[src/rtl/mips_pkg.sv]
// Shared definitions for the MIPS pipeline control blocks: opcodes, sequencer
// state encoding and default parameters.
package mips_pkg;

  localparam logic [5:0] OP_RTYPE = 6'b000000;
  localparam logic [5:0] OP_LW    = 6'b100011;
  localparam logic [5:0] OP_SW    = 6'b101011;
  localparam logic [5:0] OP_BEQ   = 6'b000100;
  localparam logic [5:0] OP_NOP   = 6'b100000;

  localparam int TIMEOUT_DEF = 16;
  localparam int CNT_W_DEF   = 16;

  typedef enum logic [2:0] {
    ST_RUN      = 3'd0,
    ST_WAIT_MEM = 3'd1,
    ST_DRAIN    = 3'd2,
    ST_HALTED   = 3'd3,
    ST_ERROR    = 3'd4
  } state_e;

  // Instructions whose rt field is a source operand (LW writes rt instead).
  function automatic logic reads_rt(input logic [5:0] opcode);
    return (opcode == OP_RTYPE) || (opcode == OP_SW) || (opcode == OP_BEQ);
  endfunction

endpackage

[src/rtl/load_use_detect.sv]
// Combinational load-use comparator: a load in ID/EX whose destination is
// read by the instruction in IF/ID.
module load_use_detect
  import mips_pkg::*;
(
  input  logic       ex_memread,
  input  logic [4:0] ex_rt,
  input  logic [5:0] id_opcode,
  input  logic [4:0] id_rs,
  input  logic [4:0] id_rt,
  output logic       lu
);

  logic rs_hit;
  logic rt_hit;

  assign rs_hit = (ex_rt == id_rs);
  assign rt_hit = (ex_rt == id_rt) && reads_rt(id_opcode);
  // Register 0 is hardwired, so a load into it never creates a dependency.
  assign lu     = ex_memread && (ex_rt != 5'd0) && (rs_hit || rt_hit);

endmodule

[src/rtl/pipe_hazard_ctrl.sv]
// Pipeline sequencer for the 5-stage MIPS core: stall/bubble/flush decisions,
// debug halt/drain/resume, per-stage valid tracking and stall-cycle counting.
module pipe_hazard_ctrl
  import mips_pkg::*;
#(
  parameter int TIMEOUT = TIMEOUT_DEF,
  parameter int CNT_W   = CNT_W_DEF
) (
  input  logic             clk,
  input  logic             reset,
  input  logic [5:0]       id_opcode,
  input  logic [4:0]       id_rs,
  input  logic [4:0]       id_rt,
  input  logic             ex_memread,
  input  logic [4:0]       ex_rt,
  input  logic             mem_branch_taken,
  input  logic             mem_req,
  input  logic             dmem_ready,
  input  logic             halt_req,
  input  logic             resume,
  output logic             pc_write,
  output logic             ifid_write,
  output logic             ifid_flush,
  output logic             idex_bubble,
  output logic             exmem_flush,
  output logic             pipe_advance,
  output logic             halted,
  output logic             mem_timeout,
  output logic [CNT_W-1:0] stall_cnt,
  output state_e           dbg_state,
  output logic [3:0]       dbg_vld
);

  localparam int              WC_W    = $clog2(TIMEOUT) + 1;
  localparam logic [WC_W-1:0] WC_LAST = WC_W'(TIMEOUT - 1);
  localparam logic [WC_W-1:0] WC_ONE  = WC_W'(1);

  state_e           state_q, state_d;
  logic             ret_drain_q, ret_drain_d;
  logic [WC_W-1:0]  wait_cnt_q, wait_cnt_d;
  logic [3:0]       vld_q, vld_d;
  logic [CNT_W-1:0] stall_cnt_q, stall_cnt_d;
  logic             mem_timeout_q, mem_timeout_d;

  logic lu;
  logic mem_stall;
  logic flow;
  logic drain_mode;
  logic ifid_write_eff;
  logic c_pc_write, c_ifid_write, c_ifid_flush, c_idex_bubble;
  logic c_exmem_flush, c_pipe_advance, c_halted;

  load_use_detect u_lu (
    .ex_memread (ex_memread),
    .ex_rt      (ex_rt),
    .id_opcode  (id_opcode),
    .id_rs      (id_rs),
    .id_rt      (id_rt),
    .lu         (lu)
  );

  assign mem_stall      = mem_req && !dmem_ready;
  assign ifid_write_eff = c_ifid_write || c_ifid_flush;

  always_comb begin
    c_pc_write     = 1'b0;
    c_ifid_write   = 1'b0;
    c_ifid_flush   = 1'b0;
    c_idex_bubble  = 1'b0;
    c_exmem_flush  = 1'b0;
    c_pipe_advance = 1'b0;
    c_halted       = 1'b0;
    flow           = 1'b0;
    drain_mode     = 1'b0;
    state_d        = state_q;
    ret_drain_d    = ret_drain_q;
    wait_cnt_d     = wait_cnt_q;
    mem_timeout_d  = mem_timeout_q;
    vld_d          = vld_q;
    stall_cnt_d    = stall_cnt_q;

    // Freeze is the default; only cycles that reach "flow" drive the pipe.
    unique case (state_q)
      ST_RUN: begin
        if (mem_stall) begin
          state_d     = ST_WAIT_MEM;
          ret_drain_d = 1'b0;
          wait_cnt_d  = WC_ONE;
        end else begin
          flow = 1'b1;
        end
      end
      ST_WAIT_MEM: begin
        if (!dmem_ready) begin
          if (wait_cnt_q == WC_LAST) begin
            state_d       = ST_ERROR;
            mem_timeout_d = 1'b1;
          end else begin
            wait_cnt_d = wait_cnt_q + 1'b1;
          end
        end else begin
          flow       = 1'b1;
          drain_mode = ret_drain_q;
        end
      end
      ST_DRAIN: begin
        if (mem_stall) begin
          state_d     = ST_WAIT_MEM;
          ret_drain_d = 1'b1;
          wait_cnt_d  = WC_ONE;
        end else begin
          flow       = 1'b1;
          drain_mode = 1'b1;
        end
      end
      ST_HALTED: begin
        c_halted = 1'b1;
        if (resume) state_d = ST_RUN;
      end
      ST_ERROR: begin
        mem_timeout_d = 1'b1;
      end
      default: state_d = ST_RUN;
    endcase

    if (flow) begin
      c_pipe_advance = 1'b1;
      if (mem_branch_taken) begin
        c_pc_write    = 1'b1;
        c_ifid_flush  = 1'b1;
        c_idex_bubble = 1'b1;
        c_exmem_flush = 1'b1;
      end else if (lu) begin
        c_idex_bubble = 1'b1;
      end else if (drain_mode) begin
        // IF/ID is loaded with a bubble so the ID instruction still moves on.
        c_ifid_write = 1'b1;
        c_ifid_flush = 1'b1;
      end else begin
        c_pc_write   = 1'b1;
        c_ifid_write = 1'b1;
      end
    end

    if (c_pipe_advance) begin
      vld_d[0] = c_ifid_flush ? 1'b0 : (c_ifid_write ? 1'b1 : vld_q[0]);
      vld_d[1] = (c_idex_bubble || !ifid_write_eff) ? 1'b0 : vld_q[0];
      vld_d[2] = c_exmem_flush ? 1'b0 : vld_q[1];
      vld_d[3] = vld_q[2];
    end

    // Halting as soon as the pipe will be empty, not one cycle later.
    if (flow) begin
      if (drain_mode) begin
        state_d = (vld_d == 4'b0000) ? ST_HALTED : ST_DRAIN;
      end else if (!mem_branch_taken && !lu && halt_req) begin
        state_d = ST_DRAIN;
      end else begin
        state_d = ST_RUN;
      end
    end

    if ((state_q == ST_RUN || state_q == ST_WAIT_MEM || state_q == ST_DRAIN) &&
        !c_pc_write && (stall_cnt_q != {CNT_W{1'b1}})) begin
      stall_cnt_d = stall_cnt_q + 1'b1;
    end
  end

  always_ff @(posedge clk or posedge reset) begin
    if (reset) begin
      state_q       <= ST_RUN;
      ret_drain_q   <= 1'b0;
      wait_cnt_q    <= '0;
      vld_q         <= 4'b0000;
      stall_cnt_q   <= '0;
      mem_timeout_q <= 1'b0;
    end else begin
      state_q       <= state_d;
      ret_drain_q   <= ret_drain_d;
      wait_cnt_q    <= wait_cnt_d;
      vld_q         <= vld_d;
      stall_cnt_q   <= stall_cnt_d;
      mem_timeout_q <= mem_timeout_d;
    end
  end

  // Outputs are forced low while reset is held, independent of the clock.
  assign pc_write     = !reset && c_pc_write;
  assign ifid_write   = !reset && c_ifid_write;
  assign ifid_flush   = !reset && c_ifid_flush;
  assign idex_bubble  = !reset && c_idex_bubble;
  assign exmem_flush  = !reset && c_exmem_flush;
  assign pipe_advance = !reset && c_pipe_advance;
  assign halted       = !reset && c_halted;
  assign mem_timeout  = !reset && mem_timeout_q;
  assign stall_cnt    = reset ? '0 : stall_cnt_q;
  assign dbg_state    = reset ? ST_RUN : state_q;
  assign dbg_vld      = reset ? 4'b0000 : vld_q;

endmodule

[config.mk]
export PLATFORM = asap7
export DESIGN_NAME = pipe_hazard_ctrl
export DESIGN_NICKNAME = d
export VERILOG_FILES = /design/src/rtl/mips_pkg.sv /design/src/rtl/load_use_detect.sv /design/src/rtl/pipe_hazard_ctrl.sv
export SDC_FILE = /design/constraint.sdc
export NUM_CORES = 1
export LEC_CHECK = 0
export BUFFER_PORTS_ARGS = -buffer_cell BUFx2_ASAP7_75t_R
export CAP_MARGIN = 0
export CORE_MARGIN = 2.5
export CORE_UTILIZATION = 59
export CORNER = BC
export DETAILED_ROUTE_END_ITERATION = 8
export GPL_TIMING_DRIVEN = 0
export PLACE_DENSITY_LB_ADDON = 0.15
export SLEW_MARGIN = 40
export SYNTH_ARGS = -nofsm -noshare
export SYNTH_HDL_FRONTEND = slang
export SYNTH_SLANG_ARGS = --single-unit
[constraint.sdc]
# times in ps, capacitances in fF
create_clock -name clk -period 330 [get_ports clk]
set_input_delay 16.5 -clock clk [delete_from_list [all_inputs] [get_ports clk]]
set_output_delay 16.5 -clock clk [all_outputs]
set_load 1 [all_outputs]
==> qor.yml, run 1 <==
async_reset_ff_share_pct: 100.0
synth_fa_ha_area_share_pct: 0
slowest_delay_ps: 63
synth_ff_type: "DFFASRHQNx1"
drtAntennaViolNets: 0
place_congestion: 0.5538
synth_compound_area_share_pct: 14.76
path_max_fanout: 6
nets: 358
synth-simple-area-share_pct: 29.47
diodes: 0
syn_area_um2: 31.61
finalClockSkew_ps: 3.133
core_um2: 50.80
wl_per_cell_um: 1.812
critPathLaunchType: "register"
rsz0062_at_grt: "no"
required_ps: 354
wirelength_um: 692
switching_share_pct: 39.60
synth-seq-area-share_pct: 35.98
clkTransAtPathRegs_ps: 21
grt_max_degree: 34
cts_buffer_depth: 2
num_vias: 2418
p_switching_uw: 295.8
synth_seq_cells: 30
dpl.cell_count: 372
hold_buffers: 2
hold_ws_ps: 2.424
tightestPinTransition_ps: 101.4
synth.top_cell.area_share_pct: 35.98
synth_comb_area_leader: "simple AND/OR/NAND/NOR gates"
grt_pass1_vias: 2335
path_cells: "OR5x1 > OR5x1 > OR5x1 > AND3x2 > AND3x2 > XNOR2x1"
period_share_pct: 74.88
syn_to_final_growth_pct: 25.37
ir_worst_vdd_v: 0.003863
fin_crit_ps: 247.1
synth.most_common_cell: "NOR2x1"
post-dp-hpwl_um: 573
post-place-ws_ps: 88.18
setup_slack_ps: 82.91
via_per_inst: 6.330
ioPinCount: 60
hold_viol_final: 0
p_int_uw: 451.2
cts_inserted_buffers: 5
drv_cap: 0
cts_setup_buffers: 0
netlist_instances: 233
p_seq_share_pct: 36.8
drtIter0Drc: 33
yosys.cell_types.count: 34
finalMaxSlewViolations: 0
synth_common_cells: "NOR2x1, DFFASRHQNx1, INVx1"
run_status: "finished clean"
setup_violations: 0
worstSetupPathType: "register to register"
max_freq_ghz: 4.047
syn_area_per_cell_um2: 0.1357
p_comb_share_pct: 49.2
critPathMostFrequentCell: "OR5x1"
dr.pass1.iters: 5
track_usage_pct: 5.579
p_leak_uw: 0.02211
overflow: 0
cp.arrival_ps: 271
ys_warn_count: 1
insertion_delay_ps: 37
synth_xor_area_share_pct: 14.25
place.port_buffers: 58
fin_util_pct: 78.01
final.setup.tns_ps: 0
clkPwrFrac_pct: 14.0
synth_area_leaders: "DFFASRHQNx1, NOR2x1, XNOR2x1"
cts-root-buf: "BUFx2"
fp.dieH_um: 12.32
h-tree-depth: 2
instances_no_fill: 382
drc: 0
dieArea_um2: 151.8
num_rows: 26
synth_top_area_cell: "DFFASRHQNx1"
slew_headroom_pct: 68.32
worstSetupEndpointType: "register"
powerDensity_nw_per_um2: 18850
cts.sinks: 30
grt_pass1_wl_um: 1098
min_path_type: "input port to register"
post_cts_resized: 0
cts_tree: "built"
start_util_pct: 62.23
crit_slowest_cell: "DFFASRHQNx1"
layout-drive-gt1-share_pct: 39.09
die_x_um: 12.32
-- cells by family after synthesis --
kind of cell | after synthesis
and+or+nand+nor | 100
AOI/OAI and AO/OA | 41
buffers and inverters | 34
DFF | 30
xor gates and xnor gates | 27
other | 1
-- worst max-delay path: cells and delay by family, from the launching register on --
kind	cells	cell delay, ps
xor gates and xnor gates	1	9
DFF	1	63
and+or+nand+nor	5	160
-- final timing paths --
check,start,endpoint,slack [ps],cells after the start
worst max-delay path,stall_cnt_q[0],stall_cnt_q[10],83,6
worst min-delay path,halt_req,state_q[1],2,4
worst max register to register,stall_cnt_q[0],stall_cnt_q[10],83,6
worst min register to register,vld_q[3],vld_q[3],42,1
max in group asynchronous,reset,stall_cnt_q[13],292,2
min in group asynchronous,reset,stall_cnt_q[1],14,2
-- cell type report --
class,instances,area (µm²)
Buffer,6,0.4811
Clock buffer,8,0.8456
Fill cell,271,11.17
Inverter,28,1.239
Multi-Input combinational cell,168,18.49
Sequential cell,30,11.37
Tap cell,52,1.516
Tie cell,30,1.312
Timing Repair Buffer,60,4.374
-- registers in the layout, summed over array words and instances, names as in the netlist --
register and count:
stall_cnt_q 16, mem_timeout_q 1, state_q 3, vld_q 4, wait_cnt_q 5, ret_drain_q 1
-- through the flow --
| stage | area, µm² | power (µW) |
|---|---|---|
| detailed placement | 38.62 | 645.6 |
| global route | 39.63 | 773.4 |
| floorplan | 32.88 | 565.0 |
| global placement | 38.62 | 639.0 |
| CTS | 39.61 | 749.3 |
| finish | 39.63 | 747.0 |
-- per-layer routing --
metal	track usage (%)	vias to the layer above	wire, µm
M1	-	932	-
M2	10.00	1296	216
M5	2.392	0	44
M6	0	0	0
M7	0	-	0
M3	11.55	151	343
M4	3.291	39	87
-- cells in the final DEF (no fill, tap or decap), types with 2 or more instances in the layout --
cell type | netlist | layout
BUFx2 | 3 | 69
NOR2x1 | 33 | 33
DFFASRHQNx1 | 30 | 30
TIEHIx1 | 1 | 30
INVx1 | 28 | 27
AND3x1 | 14 | 14
XNOR2x1 | 12 | 12
AND2x2 | 11 | 11
OA21x2 | 10 | 10
AO21x1 | 9 | 9
XOR2x2 | 8 | 8
OR3x1 | 7 | 7
NAND2x1 | 7 | 7
XNOR2x2 | 7 | 7
OAI21x1 | 6 | 6
AND4x1 | 6 | 6
OR2x2 | 6 | 6
OR5x1 | 5 | 5
AOI21x1 | 5 | 5
OA211x2 | 4 | 4
BUFx3 | 3 | 3
AND4x2 | 3 | 3
AND5x1 | 2 | 2
OR4x1 | 2 | 2
AND3x2 | 2 | 2
-- power by group through the flow --
stage | combinational (µW) | sequential (µW) | clock, µW
2_1_floorplan | 296 | 269 | 0
3_3_place_gp | 362 | 277 | 0
3_5_place_dp | 367 | 279 | 0
4_1_cts | 369 | 275 | 105
5_1_grt | 384 | 280 | 110
6_report | 368 | 275 | 105
Power figures use the tool's default switching activity.
==> run 2, diff against run 1 <==
- CORE_UTILIZATION: 59 -> 49
- clock period: 330 -> 220 ps (I/O delays scaled with it)
==> run 2 against run 1 <==
Total power up 57%. Worst setup slack worse by 83 ps. Cell count up 6.0%. Critical path depth unchanged. Sequential cell count unchanged. Sequential share of layout area down 1.4 points. Core utilization down 11 points. Maximum frequency up 13%.
==> qor.yml, run 2 (synthesis gave the netlist of run 1 again) <==
ir_worst_vdd_v: 0.005975
insertion_delay_ps: 36
cts.sinks: 30
place_congestion: 0.5578
p_seq_share_pct: 32.8
r2r_start: "stall_cnt_q[1]"
drtIter0Drc: 46
max_freq_ghz: 4.553
cts-root-buf: "BUFx2"
syn_to_final_growth_pct: 32.01
slowest_delay_ps: 45
switching_share_pct: 38.99
cts_tree: "built"
fp.dieH_um: 13.03
path_max_fanout: 5
routed-wl-m4_um: 83
p_int_uw: 716.8
path_cells: "OR5x1 > OR5x1 > OR5x1 > AND3x4 > AND3x2 > XNOR2x1"
start_util_pct: 50.51
post-place-ws_ps: -20.77
reg.largest.list: "stall_cnt_q: 16 flops, wait_cnt_q: 5 flops, vld_q: 4 flops"
overflow: 0
cp.arrival_ps: 243
ioPinCount: 60
core_um2: 62.58
slew_headroom_pct: 77.97
drv_cap: 0
grt_pass1_vias: 2340
wl_per_cell_um: 1.699
critPathLaunchType: "register"
setup_violations: 0
total_power_uw: 1175
h-tree-depth: 2
post-dp-hpwl_um: 573.4
layout_commonest_cell: "BUFx2"
rsz0062_at_grt: "yes"
worstSetupPathType: "register to register"
finalClockSkew_ps: 3.238
p_leak_uw: 0.02372
grt_max_degree: 14
clkPwrFrac_pct: 9.9
required_ps: 243
layout-drive-gt1-share_pct: 42.36
wl_m2_um: 222
num_rows: 29
p_comb_share_pct: 57.3
finalMaxSlewViolations: 0
drtAntennaViolNets: 0
instances_no_fill: 405
wirelength_um: 688
grt_pass1_wl_um: 1121
worstSetupEndpointType: "register"
via_per_inst: 5.815
num_vias: 2355
critPathMostFrequentCell: "OR5x1"
tightestPinTransition_ps: 70.50
min_path_type: "input port to async pin"
fin_util_pct: 66.68
diodes: 0
drc: 0
crit_start: "stall_cnt_q[1]"
nets: 377
hold_viol_final: 0
setup_slack_ps: 0.3742
crit_slowest_cell: "DFFASRHQNx1"
m3WireLength_um: 332
period_share_pct: 99.83
p_switching_uw: 458.1
track_usage_pct: 5.091
dieArea_um2: 169.8
die_x_um: 13.03
dr.pass1.iters: 3
clkTransAtPathRegs_ps: 21
powerDensity_nw_per_um2: 28160
cts_buffer_depth: 2
final_cell_mix: "BUFx2, NOR2x1, DFFASRHQNx1, TIEHIx1, INVx1"
run_status: "finished clean"
cts_inserted_buffers: 5
fin_crit_ps: 219.6
dpl.cell_count: 380
top_register: "stall_cnt_q"
largest_reg_flops: 16
place.port_buffers: 58
==> run 2: changes by cell type in the layout (fill, tap and decap cells not counted), moves of 2 or more <==
cell	change
AND2x2	-2
BUFx3	+16
BUFx6f	+3
AND2x4	+2
==> run 2: power groups by stage <==
stage	Combinational, µW	Clock (µW)	Sequential, µW
final	673	116	386
after global routing	706	124	392
after global placement	551	0	415
after floorplan	451	0	403
after detailed placement	559	0	416
after CTS	655	118	386
==> run 2: what timing repair did <==
item	CTS	global route
hold buffers	3	0
resized for setup	3	2
cloned	0	0
endpoints found under the setup margin	18	15
endpoints found under the hold margin	2	0
setup buffers	12	4
pin swaps	5	10
==> run 2: area by class of cell <==
type / instances / area [µm²]
repair buffers: 79 / 6.153
clock buffers: 6 / 0.5395
flip-flops and latches: 30 / 11.37
fillers: 381 / 20.85
plain buffers: 6 / 0.5395
multi-input cells: 168 / 18.88
tie cells: 30 / 1.312
well taps: 58 / 1.691
inverters: 28 / 1.239
==> run 2: worst max-delay path, delay by kind of cell, from the launching register on <==
kind / cells / cell delay (ps)
and+or+nand+nor: 5 / 152
DFF: 1 / 45
xor gates and xnor gates: 1 / 9
==> run 2: stage by stage <==
step | hold WS, ps | setup TNS, ps | instance area, µm²
6_report | 0.4839 | 0 | 41.73
5_1_grt | 0.1978 | -12.48 | 41.73
4_1_cts | 0.9793 | -0.06220 | 41.31
3_5_place_dp | 25.91 | -252.1 | 39.25
3_3_place_gp | 25.73 | -243.6 | 38.96
2_1_floorplan | 11.61 | -99.33 | 33.04
==> run 2: worst paths after layout <==
check / to / slack, ps / cells after the start
min in group clk: state_q[0] / 4 / 4
max in group asynchronous: wait_cnt_q[3] / 165 / 3
hold reg to reg: vld_q[3] / 41 / 1
hold / removal: vld_q[0] / 0.5 / 2
setup reg to reg: stall_cnt_q[10] / 0.4 / 6
setup / recovery: stall_cnt_q[10] / 0.4 / 6
==> run 2: layer usage <==
| layer | vias to the layer above | share of wire, % | GRT usage (%) |
|---|---|---|---|
| M1 | 968 | - | - |
| M2 | 1237 | 32 | 9.532 |
| M3 | 112 | 48 | 10.16 |
| M4 | 38 | 12 | 2.813 |
| M5 | 0 | 7.1 | 2.406 |
| M6 | 0 | 0 | 0 |
| M7 | - | 0 | 0 |
==> run 3, diff against run 2 <==
- CELL_PAD_IN_SITES_DETAIL_PLACEMENT: not set -> 0
- CELL_PAD_IN_SITES_GLOBAL_PLACEMENT: not set -> 1
- CORE_UTILIZATION: 49 -> 39
==> run 3 against run 2 <==
The run now ends with setup timing unresolved. Sequential power barely moved. Clock skew hardly changed. Non-clock buffer count grew 1. Critical path depth stayed put. Die area is 15% higher. Core utilization is 12 points lower. Global-route usage down 0.67 points. Register-to-register slack is essentially flat. Critical path type unchanged. Largest cell class unchanged.
==> qor.yml, run 3 (synthesis gave the netlist of run 1 again) <==
run_status: "finished with violations"
violations: "setup timing"
dieArea_um2: 196.1
core_um2: 77.45
min_path_type: "input port to register"
h-tree-depth: 2
reg.largest.list: "stall_cnt_q: 16 flops, wait_cnt_q: 5 flops, vld_q: 4 flops"
hold_start: "mem_req"
start_util_pct: 40.81
nets: 378
top_register: "stall_cnt_q"
diodes: 0
finalClockSkew_ps: 3.254
num_vias: 2389
fin_util_pct: 54.37
m3WireLength_um: 327
max_freq_ghz: 4.533
required_ps: 243
via_per_inst: 5.771
wl_per_cell_um: 1.708
clkTransAtPathRegs_ps: 23
tightestPinTransition_ps: 71.54
grt_max_degree: 14
setup_violations: 1
slew_headroom_pct: 77.64
powerDensity_nw_per_um2: 28760
num_rows: 32
worstSetupPathType: "register to register"
overflow: 0
path_max_fanout: 5
r2r_start: "stall_cnt_q[4]"
period_share_pct: 100.3
drtIter0Drc: 22
setup_slack_ps: -0.6251
wirelength_um: 707
die_x_um: 14.00
cp.arrival_ps: 244
final_cell_mix: "BUFx2, NOR2x1, DFFASRHQNx1, TIEHIx1, INVx1"
critPathLaunchType: "register"
routed-wl-m4_um: 67
post-dp-hpwl_um: 586.3
total_power_uw: 1211
r2r_end: "stall_cnt_q[10]"
ir_worst_vdd_v: 0.005361
drv_cap: 0
dpl.cell_count: 386
dr.pass1.iters: 2
drtAntennaViolNets: 0
r2r_setup_slack_ps: -0.6
finalMaxSlewViolations: 0
hold_viol_final: 0
drc: 0
worstSetupEndpointType: "register"
holdPathEnd: "ret_drain_q"
rsz0062_at_grt: "yes"
cts_inserted_buffers: 5
insertion_delay_ps: 37
whs_path_depth: 3
cts-root-buf: "BUFx2"
layout-drive-gt1-share_pct: 42.57
fillerInstances: 481
ioPinCount: 60
grt_pass1_wl_um: 1128
cts.sinks: 30
final_area_um2: 42.11
grt_pass1_vias: 2326
p_leak_uw: 0.02408
place_congestion: 0.5206
cts_tree: "built"
instances_no_fill: 414
wl_m2_um: 259
place.port_buffers: 58
r2r_cells: 6
hold_ws_ps: 2.128
layout_commonest_cell: "BUFx2"
track_usage_pct: 4.419
largest_reg_flops: 16
fp.dieH_um: 14.00
syn_to_final_growth_pct: 33.21
cts_buffer_depth: 2
fin_crit_ps: 220.6
crit_start: "stall_cnt_q[4]"
placed_area_um2: 39.42
run 3: cell count changes in the layout (fill, tap and decap cells not counted), sizes merged:
cell  change
BUF       +2
INV       +1
run 3: final cells by class:
| class | instances | area (µm²) | area share (%) |
|---|---|---|---|
| plain buffers | 6 | 0.5395 | 1.281 |
| clock buffers | 7 | 0.7727 | 1.835 |
| clock inverters | 1 | 0.08748 | 0.2078 |
| inverters | 28 | 1.239 | 2.943 |
| multi-input cells | 168 | 18.71 | 44.43 |
| flip-flops and latches | 30 | 11.37 | 27.01 |
| well taps | 64 | 1.866 | 4.432 |
| tie cells | 30 | 1.312 | 3.116 |
| repair buffers | 80 | 6.211 | 14.75 |
run 3: per-stage QoR:
stage | TNS (ps) | setup WS (ps)
2_1_floorplan | -99.33 | -10.81
3_3_place_gp | -293.8 | -23.95
3_5_place_dp | -291.4 | -22.84
4_1_cts | -0.5314 | -0.5314
5_1_grt | -29.63 | -5.433
6_report | -0.6251 | -0.6251
run 3: how the worst max path moves through the flow:
stage	end	slack, ps	cells after the start
6_report	stall_cnt_q[10]	-0.6	6
5_1_grt	stall_cnt_q[10]	-5	6
4_1_cts	stall_cnt_q[10]	-0.5	6
3_5_place_dp	stall_cnt_q[1]	-23	7
3_3_place_gp	stall_cnt_q[13]	-24	7
2_1_floorplan	stall_cnt_q[10]	-11	6
run 3: report_power, final:
group / internal (µW) / switching [µW] / leakage, µW / total (µW)
logic: 363 / 304 / 0.0199 / 667
registers: 299 / 85.1 / 0.00354 / 384
clock network: 84.3 / 76.3 / 0.000663 / 161
total: 746 / 465 / 0.0241 / 1210
run 3: worst max-delay path, stage by stage (launching register included):
cell and delay [ps]:
DFFASRHQNx1 47, OR5x1 37, OR5x1 31, OR5x1 41, AND3x4 24, AND3x2 17
XNOR2x1 9
run 3: what timing repair did:
action / 4_1_cts / 5_1_grt
hold endpoints to repair: 12 / 0
resized for setup: 3 / 0
gates cloned: 0 / 0
setup buffers: 13 / 3
hold buffers: 4 / 0
setup endpoints to repair: 18 / 15
pin swaps: 5 / 6
run 3: metal layers:
| metal | vias to the layer above | part of all wire, % | GRT usage [%] |
|---|---|---|---|
| M2 | 1264 | 37 | 8.786 |
| M5 | 0 | 7.5 | 2.319 |
| M1 | 969 | - | - |
| M6 | 0 | 0 | 0 |
| M4 | 38 | 9.5 | 1.995 |
| M3 | 118 | 46 | 8.562 |
| M7 | - | 0 | 0 |
